$ cat src/rtl/keyin_accumulator.sv
// keyin_accumulator
//   Collects keypad digits (encoded 4-bit code plus a "pressed" level) into an
//   NDIG-nibble value for the display block. Supports BCD and hex entry radix,
//   backspace and enter keys in BCD, auto-commit when a hex entry fills, and a
//   sticky overflow flag when a BCD entry is already full.
// Ports:
//   clk, rst (async, active low), clr (sync clear)
//   key_code[3:0], key_pressed : keypad interface (level, code stable while held)
//   op[1:0]                    : entry mode request (bit1: 0=BCD, 1=hex)
//   value_out[4*NDIG-1:0]      : accumulated value, newest digit in nibble 0
//   mode[1:0]                  : latched op
//   digit_cnt[CNT_W-1:0]       : digits currently held
//   overflow                   : sticky, BCD digit rejected because entry full
//   commit                     : one-cycle pulse when entry is committed
//   state[2:0]                 : 0 EMPTY, 1 ENTRY, 2 DONE, 3 ERR
module keyin_accumulator #(
  parameter int NDIG  = 4,
  parameter int CNT_W = 4
) (
  input  logic                 clk,
  input  logic                 rst,
  input  logic                 clr,
  input  logic [3:0]           key_code,
  input  logic                 key_pressed,
  input  logic [1:0]           op,
  output logic [4*NDIG-1:0]    value_out,
  output logic [1:0]           mode,
  output logic [CNT_W-1:0]     digit_cnt,
  output logic                 overflow,
  output logic                 commit,
  output logic [2:0]           state
);

  localparam int               VW      = 4 * NDIG;
  localparam logic [CNT_W-1:0] NDIG_C  = CNT_W'(NDIG);
  localparam logic             ONE_DIG = (NDIG == 1);

  typedef enum logic [2:0] {
    S_EMPTY = 3'd0,
    S_ENTRY = 3'd1,
    S_DONE  = 3'd2,
    S_ERR   = 3'd3
  } state_e;

  logic [VW-1:0]    value_q,   value_d;
  logic [CNT_W-1:0] cnt_q,     cnt_d;
  logic [1:0]       mode_q,    mode_d;
  logic             ov_q,      ov_d;
  logic             commit_q,  commit_d;
  logic             pressed_q, pressed_d;
  state_e           state_q,   state_d;

  // Key decode uses the latched mode, not the raw op request.
  logic          evt, hex, is_dig, is_bs, is_ent, cnt_next_full;
  logic [VW-1:0] val_shl, val_new;

  assign evt           = key_pressed & ~pressed_q;
  assign hex           = mode_q[1];
  assign is_dig        = hex | (key_code <= 4'd9);
  assign is_bs         = ~hex & (key_code == 4'hE);
  assign is_ent        = ~hex & (key_code == 4'hF);
  // Truncating casts keep the shift legal for NDIG == 1 as well.
  assign val_shl       = VW'({value_q, key_code});
  assign val_new       = VW'(key_code);
  assign cnt_next_full = ((cnt_q + 1'b1) == NDIG_C);

  always_comb begin
    value_d   = value_q;
    cnt_d     = cnt_q;
    mode_d    = mode_q;
    ov_d      = ov_q;
    commit_d  = 1'b0;
    state_d   = state_q;
    pressed_d = key_pressed;   // tracked even during clr so a held key stays dead

    if (clr) begin
      value_d = '0;
      cnt_d   = '0;
      ov_d    = 1'b0;
      state_d = S_EMPTY;
      mode_d  = op;
    end else begin
      case (state_q)
        S_EMPTY, S_ENTRY: begin
          if (state_q == S_EMPTY) mode_d = op;
          if (evt && is_dig) begin
            if (cnt_q < NDIG_C) begin
              value_d = val_shl;
              cnt_d   = cnt_q + 1'b1;
              state_d = S_ENTRY;
              // A full hex entry commits itself.
              if (hex && cnt_next_full) begin
                state_d  = S_DONE;
                commit_d = 1'b1;
              end
            end else if (!hex) begin
              ov_d    = 1'b1;
              state_d = S_ERR;
            end
          end else if (evt && is_bs && state_q == S_ENTRY) begin
            value_d = value_q >> 4;
            cnt_d   = cnt_q - 1'b1;
            if (cnt_q == {{(CNT_W-1){1'b0}}, 1'b1}) state_d = S_EMPTY;
          end else if (evt && is_ent && state_q == S_ENTRY) begin
            state_d  = S_DONE;
            commit_d = 1'b1;
          end
        end
        S_DONE: begin
          // Any digit starts a fresh entry; commands are ignored here.
          if (evt && is_dig) begin
            value_d = val_new;
            cnt_d   = {{(CNT_W-1){1'b0}}, 1'b1};
            if (hex && ONE_DIG) begin
              state_d  = S_DONE;
              commit_d = 1'b1;
            end else begin
              state_d = S_ENTRY;
            end
          end
        end
        S_ERR: begin
          if (evt && is_bs) begin
            ov_d    = 1'b0;
            state_d = S_ENTRY;
          end
        end
        default: begin
          // Unused encodings recover exactly as a clear would.
          value_d = '0;
          cnt_d   = '0;
          ov_d    = 1'b0;
          state_d = S_EMPTY;
          mode_d  = op;
        end
      endcase
    end
  end

  always_ff @(posedge clk or negedge rst) begin
    if (!rst) begin
      value_q   <= '0;
      cnt_q     <= '0;
      mode_q    <= '0;
      ov_q      <= 1'b0;
      commit_q  <= 1'b0;
      pressed_q <= 1'b0;
      state_q   <= S_EMPTY;
    end else begin
      value_q   <= value_d;
      cnt_q     <= cnt_d;
      mode_q    <= mode_d;
      ov_q      <= ov_d;
      commit_q  <= commit_d;
      pressed_q <= pressed_d;
      state_q   <= state_d;
    end
  end

  assign value_out = value_q;
  assign digit_cnt = cnt_q;
  assign mode      = mode_q;
  assign overflow  = ov_q;
  assign commit    = commit_q;
  assign state     = state_q;

endmodule

$ cat config.mk
export PLATFORM = ihp-sg13g2
export DESIGN_NAME = keyin_accumulator
export DESIGN_NICKNAME = d
export VERILOG_FILES = /design/src/rtl/keyin_accumulator.sv
export SDC_FILE = /design/constraint.sdc
export NUM_CORES = 1
export LEC_CHECK = 0
export BUFFER_PORTS_ARGS = -buffer_cell sg13g2_buf_2
export CAP_MARGIN = 25
export CORE_MARGIN = 17
export CORE_UTILIZATION = 50
export CTS_BUF_LIST = sg13g2_buf_8
export DETAILED_ROUTE_END_ITERATION = 6
export PLACE_DENSITY = 0.75
export REMOVE_ABC_BUFFERS = 1
export SYNTH_ARGS = -nofsm -noshare
export SYNTH_HDL_FRONTEND = slang
export SYNTH_SLANG_ARGS = --single-unit
$ cat constraint.sdc
create_clock -name clk -period 1.44 [get_ports clk]
set_clock_uncertainty 0.1 [all_clocks]
set_input_delay 0.144 -clock clk [delete_from_list [all_inputs] [get_ports clk]]
set_output_delay 0.144 -clock clk [all_outputs]
set_load 0.01 [all_outputs]
* Word level (Yosys, flattened, before mapping)
Index checks and enable logic that the tools add are counted.
** Storage, ports and cells
- Register bits :: 28
- Bits of input ports :: 10
- Output and inout port bits :: 27
- Logic and storage cells :: 90
** Operators by class
- $add $sub $neg :: 2
- $lt $le $gt $ge :: 2
- Eq/ne operators :: 21
- Muxes and demuxes :: 39
- Bitwise gates (word level) :: 6
- Reduce and logical (&&, ||, !) cells :: 13
** Operators by type and width (number)
- 16-bit two-way mux :: 5
- 16-bit one-hot mux with 3 select lines :: 1
- 3-bit two-way mux :: 9
- 4-bit two-way mux :: 5
- 3-bit inequality test, second input constant :: 6
- 5-bit inequality test, second input constant :: 3
- 1-bit two-way mux :: 12
- 4-bit one-hot mux with 3 select lines :: 1
- 5-bit AND reduction :: 2
- 3-bit one-hot mux with 3 select lines :: 1
- 4-bit equality test, second input constant :: 2
- 4-bit inequality test, second input constant :: 2
- 3-bit by 2-bit equality test with 1-bit output, second input constant :: 2
- 1-bit logical AND :: 6
- 2-bit two-way mux :: 3
- 4-bit by 1-bit adder with 4-bit output, second input constant :: 1
- 4-bit by 1-bit equality test with 1-bit output, second input constant :: 1
- 4-bit by 3-bit equality test with 1-bit output, second input constant :: 1
- 4-bit <= comparator, second input constant :: 1
- 4-bit by 3-bit < comparator with 1-bit output, second input constant :: 1
- 2-bit inequality test, second input constant :: 2
- 2-bit one-hot mux with 2 select lines :: 1
- 4-bit AND reduction :: 1
- 2-bit OR reduction :: 2
- 9 further kinds :: 12

* Longest topological paths before layout
Gate-level depths: netlist of run 1.
- Word-level depth :: 9
- Gate-level depth with buffers :: 8
- Depth with buffers taken out :: 6

* Worst setup path before layout of run 1
OpenSTA, ideal clock, no wires.
- Path kind :: flip-flop to flip-flop
- Start :: register state_q[0], in the netlist state[0]
- End :: register value_q[3], in the netlist value_out[3]
- Setup time :: 0.117 ns
- Arrival time :: 1.083 ns
- Required time :: 1.223 ns
- Slack :: 0.140 ns
- Cell stages (with the launch flop) :: 8
- Path buffers :: 1
- Period minus slack after synthesis :: 1.300 ns
- Cell sequence :: dfrbpq_1 nand3_1 nor4_2 a221oi_1 or2_1 buf_4 nor4_2 a21o_1
** On the way
- Longest elaborated chain between the ends :: 4
- Elaborated cells between the ends (all ways) :: 13
- Those cells by class :: eq/ne (7); mux (2); reduce/logical (4)
** Ends and longest elaborated chain
- from (decl) :: line 51 : state_e state_q, state_d;
- from (signal assigned) :: line 156 : state_q <= state_d;
- 3-bit by 1-bit equality test with 1-bit output or 3-bit zero test (tied branches) :: line 83, 100
- 2-bit OR reduction or 1-bit logical AND (tied branches) :: line 83, 100
- 4-bit inequality test (no line) or 16-bit one-hot mux with 3 select lines (tied branches)
- 4-bit AND reduction (no line) or 16-bit two-way mux (tied branches)
- to (signal assigned) :: line 150 : value_q <= value_d;
- to (decl) :: line 45 : logic [VW-1:0] value_q, value_d;
Parallel ways exist; a longest one is shown, timed or not.
A chain may end at the register's enable or synchronous reset.

* Worst setup path after layout of run 1
Ends and elaborated chain as after synthesis.

==> impl_metrics.py, run 1 <==
metrics = {
    "clocking": {
        "clock_latency_ns": 0.14,
        "numCtsBuffers": 5,
        "clockBufferDepth": 2,
        "cts-root-buf": "buf_8",
        "cts_tree": "done",
        "cts.clk_slew.worst_paths_ns": 0.03,
        "cts_sinks": 27,
        "htree_levels": 2,
    },
    "flow_run": {
        "maxCapViolations": 0,
    },
    "worst_hold_path": {
        "worstHoldStart": "op[0]",
        "hold_end": "mode[0]",
        "worst_hold_path_type": "input pin to flop",
        "whs_path_depth": 2,
    },
    "drt": {
        "vias": 1480,
        "routed-wl-metal4_um": 154,
        "antenna_left": 0,
        "routed_wl_um": 5553,
        "wl_per_cell_um": 22.67,
        "wl_metal2_um": 2841,
        "vias_per_cell": 6.041,
        "detail_route.iter0.violations": 126,
        "metal3_wirelength_um": 2556,
        "drc": 0,
        "dr.pass1.iters": 4,
    },
    "floorplan": {
        "start_util": 0.5181,
        "die_w_um": 107.9,
        "core_sq_um": 5274,
        "ioPinCount": 37,
        "fp.dieH_um": 107.9,
        "die-area_sq_um": 11650,
        "nWellTaps": 0,
        "num_rows": 19,
    },
    "timing": {
        "max_slew.worst_pin.slew_ns": 0.2786,
        "finalSetupViolations": 0,
        "drv_fanout": 0,
        "finalMaxSlewViolations": 0,
        "fin_ws_ns": 0.1055,
        "slew_headroom": 0.8889,
        "period_minus_slack_ns": 1.335,
        "fmax_mhz": 749.3,
        "final.period_utilization": 0.9268,
        "whs_ns": 0.09827,
        "hold_viol_final": 0,
    },
    "place": {
        "dp_slack_ns": 0.02182,
        "gp_congestion": 0.5126,
        "post-dp-hpwl_um": 4346,
        "place_inst": 233,
        "numPortBuffers": 35,
    },
    "final_layout": {
        "fin_cells": 245,
        "regArea_sq_um": 1323,
        "fin_util": 0.6450,
        "fillers": 276,
        "drive_above_1_share": 0.2204,
        "diodes": 0,
        "layout.cells.most_common_list": "39 x buf_2, 32 x o21ai_1, 27 x dfrbpq_1",
        "multi_input_area_sq_um": 1199,
        "syn_to_final_growth_pct": 24.50,
        "nets": 256,
        "layout_commonest_cell": "buf_2",
    },
    "setup_path": {
        "reg2reg_slack_ns": 0.11,
        "r2r_start": "state[0]",
        "reg2reg_depth": 6,
        "crit_path_max_fanout": 6,
        "r2r_end": "value_out[3]",
        "crit_path_end_kind": "flop",
        "criticalPathCategory": "flop to flop",
        "crit_arrival_ns": 1.26,
        "cp-start-kind": "flop",
        "cp.required_ns": 1.37,
    },
    "logic_synthesis": {
        "syn_avg_cell_area_sq_um": 15.18,
        "ys.warnings.count": 1,
        "synth_area_sq_um": 2732,
        "synthCells": 180,
        "synthFlopType": "dfrbpq_1",
        "yosysSeqAreaShare": 0.4841,
        "yosysUniqueCellTypes": 30,
        "synth_seq_cells": 27,
    },
    "grt": {
        "grt_use_total": 0.07132,
        "grt_pass1_wl_um": 9180,
        "grt_max_degree": 9,
        "grt_antenna_before_repair": 0,
        "grt_pass1_vias": 1503,
        "gr-total-overflow": 0,
    },
    "pwr": {
        "power_mw": 2.482,
        "power_density_nw_per_um2": 729.6,
        "peakVddDrop_v": 0.004850,
        "p_leak_nw": 137.0,
    },
    "status": {
        "status": "completed",
    },
}
-- layout make-up --
| class | count | area share |
|---|---|---|
| flip-flops and latches | 27 | 0.3888 |
| multi-input cells | 123 | 0.3525 |
| repair buffers | 69 | 0.1899 |
| clock buffers | 5 | 0.03467 |
| inverters | 19 | 0.03040 |
| tie cells | 1 | 0.002133 |
| clock inverters | 1 | 0.001600 |
-- per-layer routing --
| metal | GRT usage | share of wire | up-vias |
|---|---|---|---|
| Metal1 | - | - | 771 |
| Metal2 | 0.1819 | 0.51 | 674 |
| Metal3 | 0.1119 | 0.46 | 35 |
| Metal4 | 0 | 0.028 | 0 |
| Metal5 | 0 | 0 | - |
-- cell families after synthesis --
kind of cell | count (synthesis) | share of synthesized area
other | 1 | 0.002656
DFF | 27 | 0.4841
AOI/OAI and AO/OA | 52 | 0.1832
buffers and inverters | 29 | 0.07902
muxes | 4 | 0.02656
xor gates and xnor gates | 1 | 0.005312
and+or+nand+nor | 66 | 0.2191
-- state kept, by name, summed over array words and instances (netlist names) --
name	cells
value_out	16
digit_cnt	4
mode	2
state	2
commit	1
overflow	1
pressed_q	1
-- stage by stage --
stage	TNS [ns]	cell area [sq um]
2_1_floorplan	-12.92	2620
6_report	0	3402
5_1_grt	-0.008663	3402
4_1_cts	0	3286
3_3_place_gp	0	3146
3_5_place_dp	0	3146
-- critical path: stages, from the launching register on --
cell and delay [ns]:
dfrbpq_1 0.18, nand3_1 0.11, nor4_2 0.19, a221oi_1 0.19, or2_1 0.21, nor4_2 0.15
a21o_1 0.10
-- worst max-delay path by stage --
stage | start | endpoint | slack, ns | cells after the start
2_1_floorplan | mode[1] | digit_cnt[2] | -0.69 | 6
3_3_place_gp | key_code[3] | value_out[1] | 0.06 | 8
3_5_place_dp | key_code[2] | value_out[8] | 0.02 | 9
4_1_cts | pressed_q | value_out[8] | 0.05 | 8
5_1_grt | state[0] | digit_cnt[3] | -0.009 | 7
6_report | state[0] | value_out[3] | 0.11 | 6
-- cells in the mapped netlist, types with 2 or more instances --
library cell / n / area, sq um
inv_1: 19 / 103.4
or2_1: 3 / 27.22
a21o_1: 4 / 50.80
buf_4: 3 / 43.55
o21ai_1: 32 / 290.3
nand2_1: 17 / 123.4
buf_1: 5 / 36.29
nor4_2: 2 / 43.55
dfrbpq_1: 27 / 1323
nor3_1: 2 / 18.14
mux2_1: 4 / 72.58
a22oi_1: 5 / 54.24
nand3_1: 18 / 163.3
a21oi_1: 10 / 90.72
nand2b_1: 5 / 45.36
nor2_1: 10 / 72.58
-- power by group --
group          switching (mW)  internal [mW]
clock network           0.170          0.258
registers              0.0886           1.19
logic                   0.408          0.363
-- timing repair --
item / in CTS / in global routing
hold buffers: 1 / 0
resized for setup: 0 / 11
endpoints found under the setup margin: 0 / 14
setup buffers: 0 / 5
endpoints found under the hold margin: 1 / 0
Note: power is estimated with default switching activity, not from simulation.
==> run 2: changes to the inputs <==
--- a/config.mk
+++ b/config.mk
@@ -8,10 +8,9 @@
 export BUFFER_PORTS_ARGS = -buffer_cell sg13g2_buf_2
 export CAP_MARGIN = 25
 export CORE_MARGIN = 17
-export CORE_UTILIZATION = 50
+export CORE_UTILIZATION = 40
 export CTS_BUF_LIST = sg13g2_buf_8
 export DETAILED_ROUTE_END_ITERATION = 6
-export PLACE_DENSITY = 0.75
 export REMOVE_ABC_BUFFERS = 1
 export SYNTH_ARGS = -nofsm -noshare
 export SYNTH_HDL_FRONTEND = slang
==> run 2 against run 1 <==
  * Global-route usage decreased by 1.4 points
  * Combinational power is 6.5% lower
  * Via count is 2.0% lower
  * Fmax shrank 3.4%
  * Final area is 0.91% lower
  * Flip-flop and latch count is the same
  * Highest routed layer unchanged
==> impl_metrics.py, run 2 (synthesis gave the netlist of run 1 again) <==
metrics = {
    "pwr": {
        "power_density_nw_per_um2": 721.1,
        "power_mw": 2.431,
        "p_leak_nw": 207.2,
        "peakVddDrop_v": 0.004063,
    },
    "setup_path": {
        "cp-start-kind": "flop",
        "crit_path_end_kind": "flop",
        "crit_path_max_fanout": 8,
        "criticalPathCategory": "flop to flop",
        "reg2reg_slack_ns": 0.06,
        "crit_arrival_ns": 1.29,
        "reg2reg_depth": 9,
        "r2r_start": "pressed_q",
        "r2r_end": "value_out[5]",
        "cp.required_ns": 1.35,
    },
    "worst_hold_path": {
        "hold_end": "mode[0]",
        "worstHoldStart": "op[0]",
        "worst_hold_path_type": "input pin to flop",
        "whs_path_depth": 2,
    },
    "final_layout": {
        "drive_above_1_share": 0.2186,
        "diodes": 0,
        "layout.cells.most_common_list": "40 x buf_2, 32 x o21ai_1, 28 x buf_1",
        "fin_util": 0.5174,
        "syn_to_final_growth_pct": 23.37,
        "nets": 258,
        "layout_commonest_cell": "buf_2",
        "largest_reg_flops": 16,
    },
    "grt": {
        "grt_pass1_vias": 1417,
        "grt_max_degree": 9,
        "grt_use_total": 0.05752,
        "grt_pass1_wl_um": 8676,
        "grt_antenna_before_repair": 0,
        "gr-total-overflow": 0,
    },
    "flow_run": {
        "maxCapViolations": 0,
    },
    "drt": {
        "detail_route.iter0.violations": 71,
        "routed_wl_um": 5584,
        "wl_per_cell_um": 22.61,
        "vias": 1450,
        "antenna_left": 0,
        "drc": 0,
        "vias_per_cell": 5.870,
        "dr.pass1.iters": 4,
    },
    "timing": {
        "fin_ws_ns": 0.05900,
        "final.period_utilization": 0.9590,
        "drv_fanout": 0,
        "finalSetupViolations": 0,
        "fmax_mhz": 724.1,
        "max_slew.worst_pin.slew_ns": 0.2242,
        "whs_ns": 0.09077,
        "period_minus_slack_ns": 1.381,
        "slew_headroom": 0.9106,
        "hold_viol_final": 0,
        "finalMaxSlewViolations": 0,
    },
    "floorplan": {
        "start_util": 0.4194,
        "ioPinCount": 37,
        "die-area_sq_um": 13610,
        "num_rows": 21,
        "fp.dieH_um": 116.7,
        "core_sq_um": 6516,
        "nWellTaps": 0,
        "die_w_um": 116.7,
    },
    "clocking": {
        "cts_tree": "done",
        "cts_sinks": 27,
        "cts-root-buf": "buf_8",
        "clock_latency_ns": 0.15,
        "htree_levels": 2,
        "cts.clk_slew.worst_paths_ns": 0.03,
        "numCtsBuffers": 5,
        "clockBufferDepth": 2,
    },
    "place": {
        "post-dp-hpwl_um": 4347,
        "gp_congestion": 0.4865,
        "numPortBuffers": 35,
        "dp_slack_ns": -0.06066,
    },
    "status": {
        "status": "completed",
    },
}
==> run 2: cell count changes in the layout (fill, tap and decap cells not counted) <==
| cell | delta |
|---|---|
| nor2_2 | +1 |
| buf_2 | +1 |
| buf_4 | +2 |
| buf_1 | +3 |
| nor2_1 | -1 |
| buf_8 | -4 |
==> run 2: power breakdown <==
part / total, mW / switching (mW) / internal, mW
combinational: 0.721 / 0.403 / 0.318
clock: 0.430 / 0.172 / 0.258
sequential: 1.28 / 0.0859 / 1.19
==> run 2: repair_timing <==
action / 4_1_cts / 5_1_grt
endpoints found under the hold margin: 1 / 0
gates resized for setup: 0 / 6
hold buffers: 1 / 0
pin swaps: 2 / 2
setup buffers: 2 / 4
endpoints found under the setup margin: 4 / 19
==> run 2: area by class of cell <==
cell class,count,area [sq um]
clock inverters,1,5.443
flip-flops and latches,27,1323
repair buffers,71,611.5
tie cells,1,7.258
multi-input cells,123,1203
fillers,414,3144
clock buffers,5,117.9
inverters,19,103.4
==> run 2: per-stage QoR <==
step	cells	area, sq um	setup TNS (ns)
floorplan	170	2620	-12.92
global placement	233	3152	0
detailed placement	234	3159	-0.2051
CTS	243	3315	0
global route	247	3371	-0.2385
finish	247	3371	0
==> run 2: critical path: stages (launching register included) <==
cell and delay, ns:
dfrbpq_1 0.16, nand2b_2 0.11, nor4_2 0.18, a221oi_1 0.11, buf_2 0.12, nor2_2 0.09
buf_2 0.11, buf_4 0.11, nand3_1 0.09, o21ai_1 0.06
==> run 2: how the worst max path moves through the flow <==
| stage | to | slack (ns) | from |
|---|---|---|---|
| floorplan | digit_cnt[2] | -0.69 | mode[1] |
| global placement | digit_cnt[3] | 0.06 | key_code[2] |
| detailed placement | value_out[11] | -0.06 | key_code[2] |
| CTS | value_out[11] | 0.03 | mode[1] |
| global route | value_out[5] | -0.04 | pressed_q |
| finish | value_out[5] | 0.06 | pressed_q |
==> run 2: per-layer routing <==
| metal | track usage | up-vias | routed length (um) |
|---|---|---|---|
| Metal4 | 0 | 0 | 147 |
| Metal2 | 0.1370 | 643 | 2800 |
| Metal1 | - | 771 | - |
| Metal5 | 0 | - | 0 |
| Metal3 | 0.09793 | 36 | 2635 |
==> run 3: changes to the inputs <==
--- a/config.mk
+++ b/config.mk
@@ -7,8 +7,9 @@
 export LEC_CHECK = 0
 export BUFFER_PORTS_ARGS = -buffer_cell sg13g2_buf_2
 export CAP_MARGIN = 25
+export CORE_ASPECT_RATIO = 0.6
 export CORE_MARGIN = 17
-export CORE_UTILIZATION = 40
+export CORE_UTILIZATION = 37
 export CTS_BUF_LIST = sg13g2_buf_8
 export DETAILED_ROUTE_END_ITERATION = 6
 export REMOVE_ABC_BUFFERS = 1
==> run 3 against run 2 <==
  * Critical path depth is 2 lower
  * Critical endpoint is now digit_cnt[2]
  * Largest cell class unchanged
  * Clock-buffer cell count stayed put
  * Non-clock buffer count is 5 lower
==> impl_metrics.py, run 3 (synthesis gave the netlist of run 1 again) <==
metrics = {
    "setup_path": {
        "cp.required_ns": 1.38,
        "crit_path_end_kind": "flop",
        "crit_arrival_ns": 1.26,
        "crit_path_max_fanout": 8,
        "cp-start-kind": "flop",
        "criticalPathCategory": "flop to flop",
        "reg2reg_depth": 7,
    },
    "final_layout": {
        "largest_reg_flops": 16,
        "diodes": 0,
        "syn_to_final_growth_pct": 22.58,
        "final_cell_area_sq_um": 3349,
        "drive_above_1_share": 0.2190,
        "layout_commonest_cell": "buf_2",
        "fin_cells": 242,
        "layout.cells.most_common_list": "39 x buf_2, 32 x o21ai_1, 27 x dfrbpq_1",
        "nets": 253,
    },
    "grt": {
        "gr-total-overflow": 0,
        "grt_pass1_vias": 1476,
        "grt_use_total": 0.05729,
        "grt_max_degree": 9,
        "grt_pass1_wl_um": 9223,
        "grt_antenna_before_repair": 0,
    },
    "drt": {
        "routed-wl-metal4_um": 58,
        "vias_per_cell": 5.752,
        "drc": 0,
        "antenna_left": 0,
        "vias": 1392,
        "wl_metal2_um": 2803,
        "metal3_wirelength_um": 3081,
        "detail_route.iter0.violations": 83,
        "top_layer_used": "Metal4",
        "routed_wl_um": 5943,
        "dr.pass1.iters": 4,
        "wl_per_cell_um": 24.56,
    },
    "place": {
        "dp_slack_ns": 0.02082,
        "gp_congestion": 0.4950,
        "place_inst": 232,
        "post-dp-hpwl_um": 4700,
        "numPortBuffers": 35,
        "dpl_cell_area_sq_um": 3157,
    },
    "clocking": {
        "cts_sinks": 27,
        "numCtsBuffers": 5,
        "htree_levels": 2,
        "clockBufferDepth": 2,
        "cts.clk_slew.worst_paths_ns": 0.03,
        "clock_latency_ns": 0.15,
        "cts-root-buf": "buf_8",
        "cts_tree": "done",
    },
    "worst_hold_path": {
        "worst_hold_path_type": "input pin to flop",
        "whs_path_depth": 2,
    },
    "timing": {
        "final.period_utilization": 0.9225,
        "period_minus_slack_ns": 1.328,
        "finalMaxSlewViolations": 0,
        "hold_viol_final": 0,
        "drv_fanout": 0,
        "fin_ws_ns": 0.1116,
        "slew_headroom": 0.9025,
        "whs_ns": 0.05122,
        "max_slew.worst_pin.slew_ns": 0.2444,
        "finalSetupViolations": 0,
        "fmax_mhz": 752.8,
    },
    "status": {
        "status": "completed",
    },
    "floorplan": {
        "die-area_sq_um": 14580,
        "core_sq_um": 7094,
        "nWellTaps": 0,
        "start_util": 0.3852,
        "num_rows": 17,
        "die_w_um": 144.9,
        "fp.dieH_um": 100.6,
        "ioPinCount": 37,
    },
    "pwr": {
        "p_leak_nw": 251.5,
        "power.net_switching_uw": 698.1,
        "peakVddDrop_v": 0.006457,
        "power_density_nw_per_um2": 740.1,
        "switching_share": 0.2816,
        "pwr-share-clk": 0.183,
        "share_comb_of_total_power": 0.304,
        "p_int_mw": 1.780,
        "power_frac_seq": 0.513,
    },
    "flow_run": {
        "maxCapViolations": 0,
    },
}
## run 3: changes by cell type in the layout (fill, tap and decap cells not counted)
cell / previous run / this run
buf_1: 28 / 24
buf_2: 40 / 39
buf_4: 2 / 0
buf_8: 5 / 7
nor2_1: 9 / 10
nor2_2: 2 / 1
or2_1: 3 / 2
or2_2: 0 / 1
## run 3: final timing paths
check,slack [ns],start,end
min in group asynchronous,0.15,rst,digit_cnt[2]
worst min register to register,0.20,value_out[9],value_out[13]
max in group asynchronous,0.77,rst,value_out[8]
worst max register to register,0.11,state[0],digit_cnt[2]
worst min-delay path,0.05,clr,overflow
worst max-delay path,0.11,state[0],digit_cnt[2]
## run 3: stage by stage
stage | util | TNS (ns) | total power [mW]
3_5_place_dp | 0.4450 | 0 | 1.994
4_1_cts | 0.4647 | 0 | 2.442
2_1_floorplan | - | -12.92 | 1.654
6_report | 0.4721 | 0 | 2.479
5_1_grt | 0.4721 | -0.003724 | 2.604
3_3_place_gp | 0.4450 | 0 | 1.992
## run 3: repair_timing
item	4_1_cts	5_1_grt
gates resized for setup	0	5
hold buffers	1	0
endpoints found under the setup margin	0	6
endpoints found under the hold margin	1	0
setup buffers	0	3
## run 3: area by class of cell
cell class                      instances  area [sq um]
Clock inverter                          1         5.443
Sequential cell                        27          1323
Fill cell                             426          3745
Inverter                               19         103.4
Timing Repair Buffer                   66         591.5
Multi-Input combinational cell        123          1201
Tie cell                                1         7.258
Clock buffer                            5         117.9
## run 3: layer usage
metal	GRT usage	vias up
Metal5	0	-
Metal4	0	0
Metal3	0.1068	20
Metal2	0.1247	612
Metal1	-	760
## run 3: critical path, cell delays in order (launching register included)
cell	delay (ns)
dfrbpq_1	0.18
nand3_1	0.09
nor4_2	0.17
a221oi_1	0.16
nor2_2	0.20
buf_8	0.14
o21ai_1	0.06
a21o_1	0.13
## run 3: power by group through the flow
| stage | clock network (mW) | logic, mW | registers, mW |
|---|---|---|---|
| finish | 0.453 | 0.754 | 1.27 |
| global route | 0.483 | 0.834 | 1.29 |
| CTS | 0.454 | 0.718 | 1.27 |
| detailed placement | 0 | 0.713 | 1.28 |
| global placement | 0 | 0.711 | 1.28 |
| floorplan | 0 | 0.334 | 1.32 |
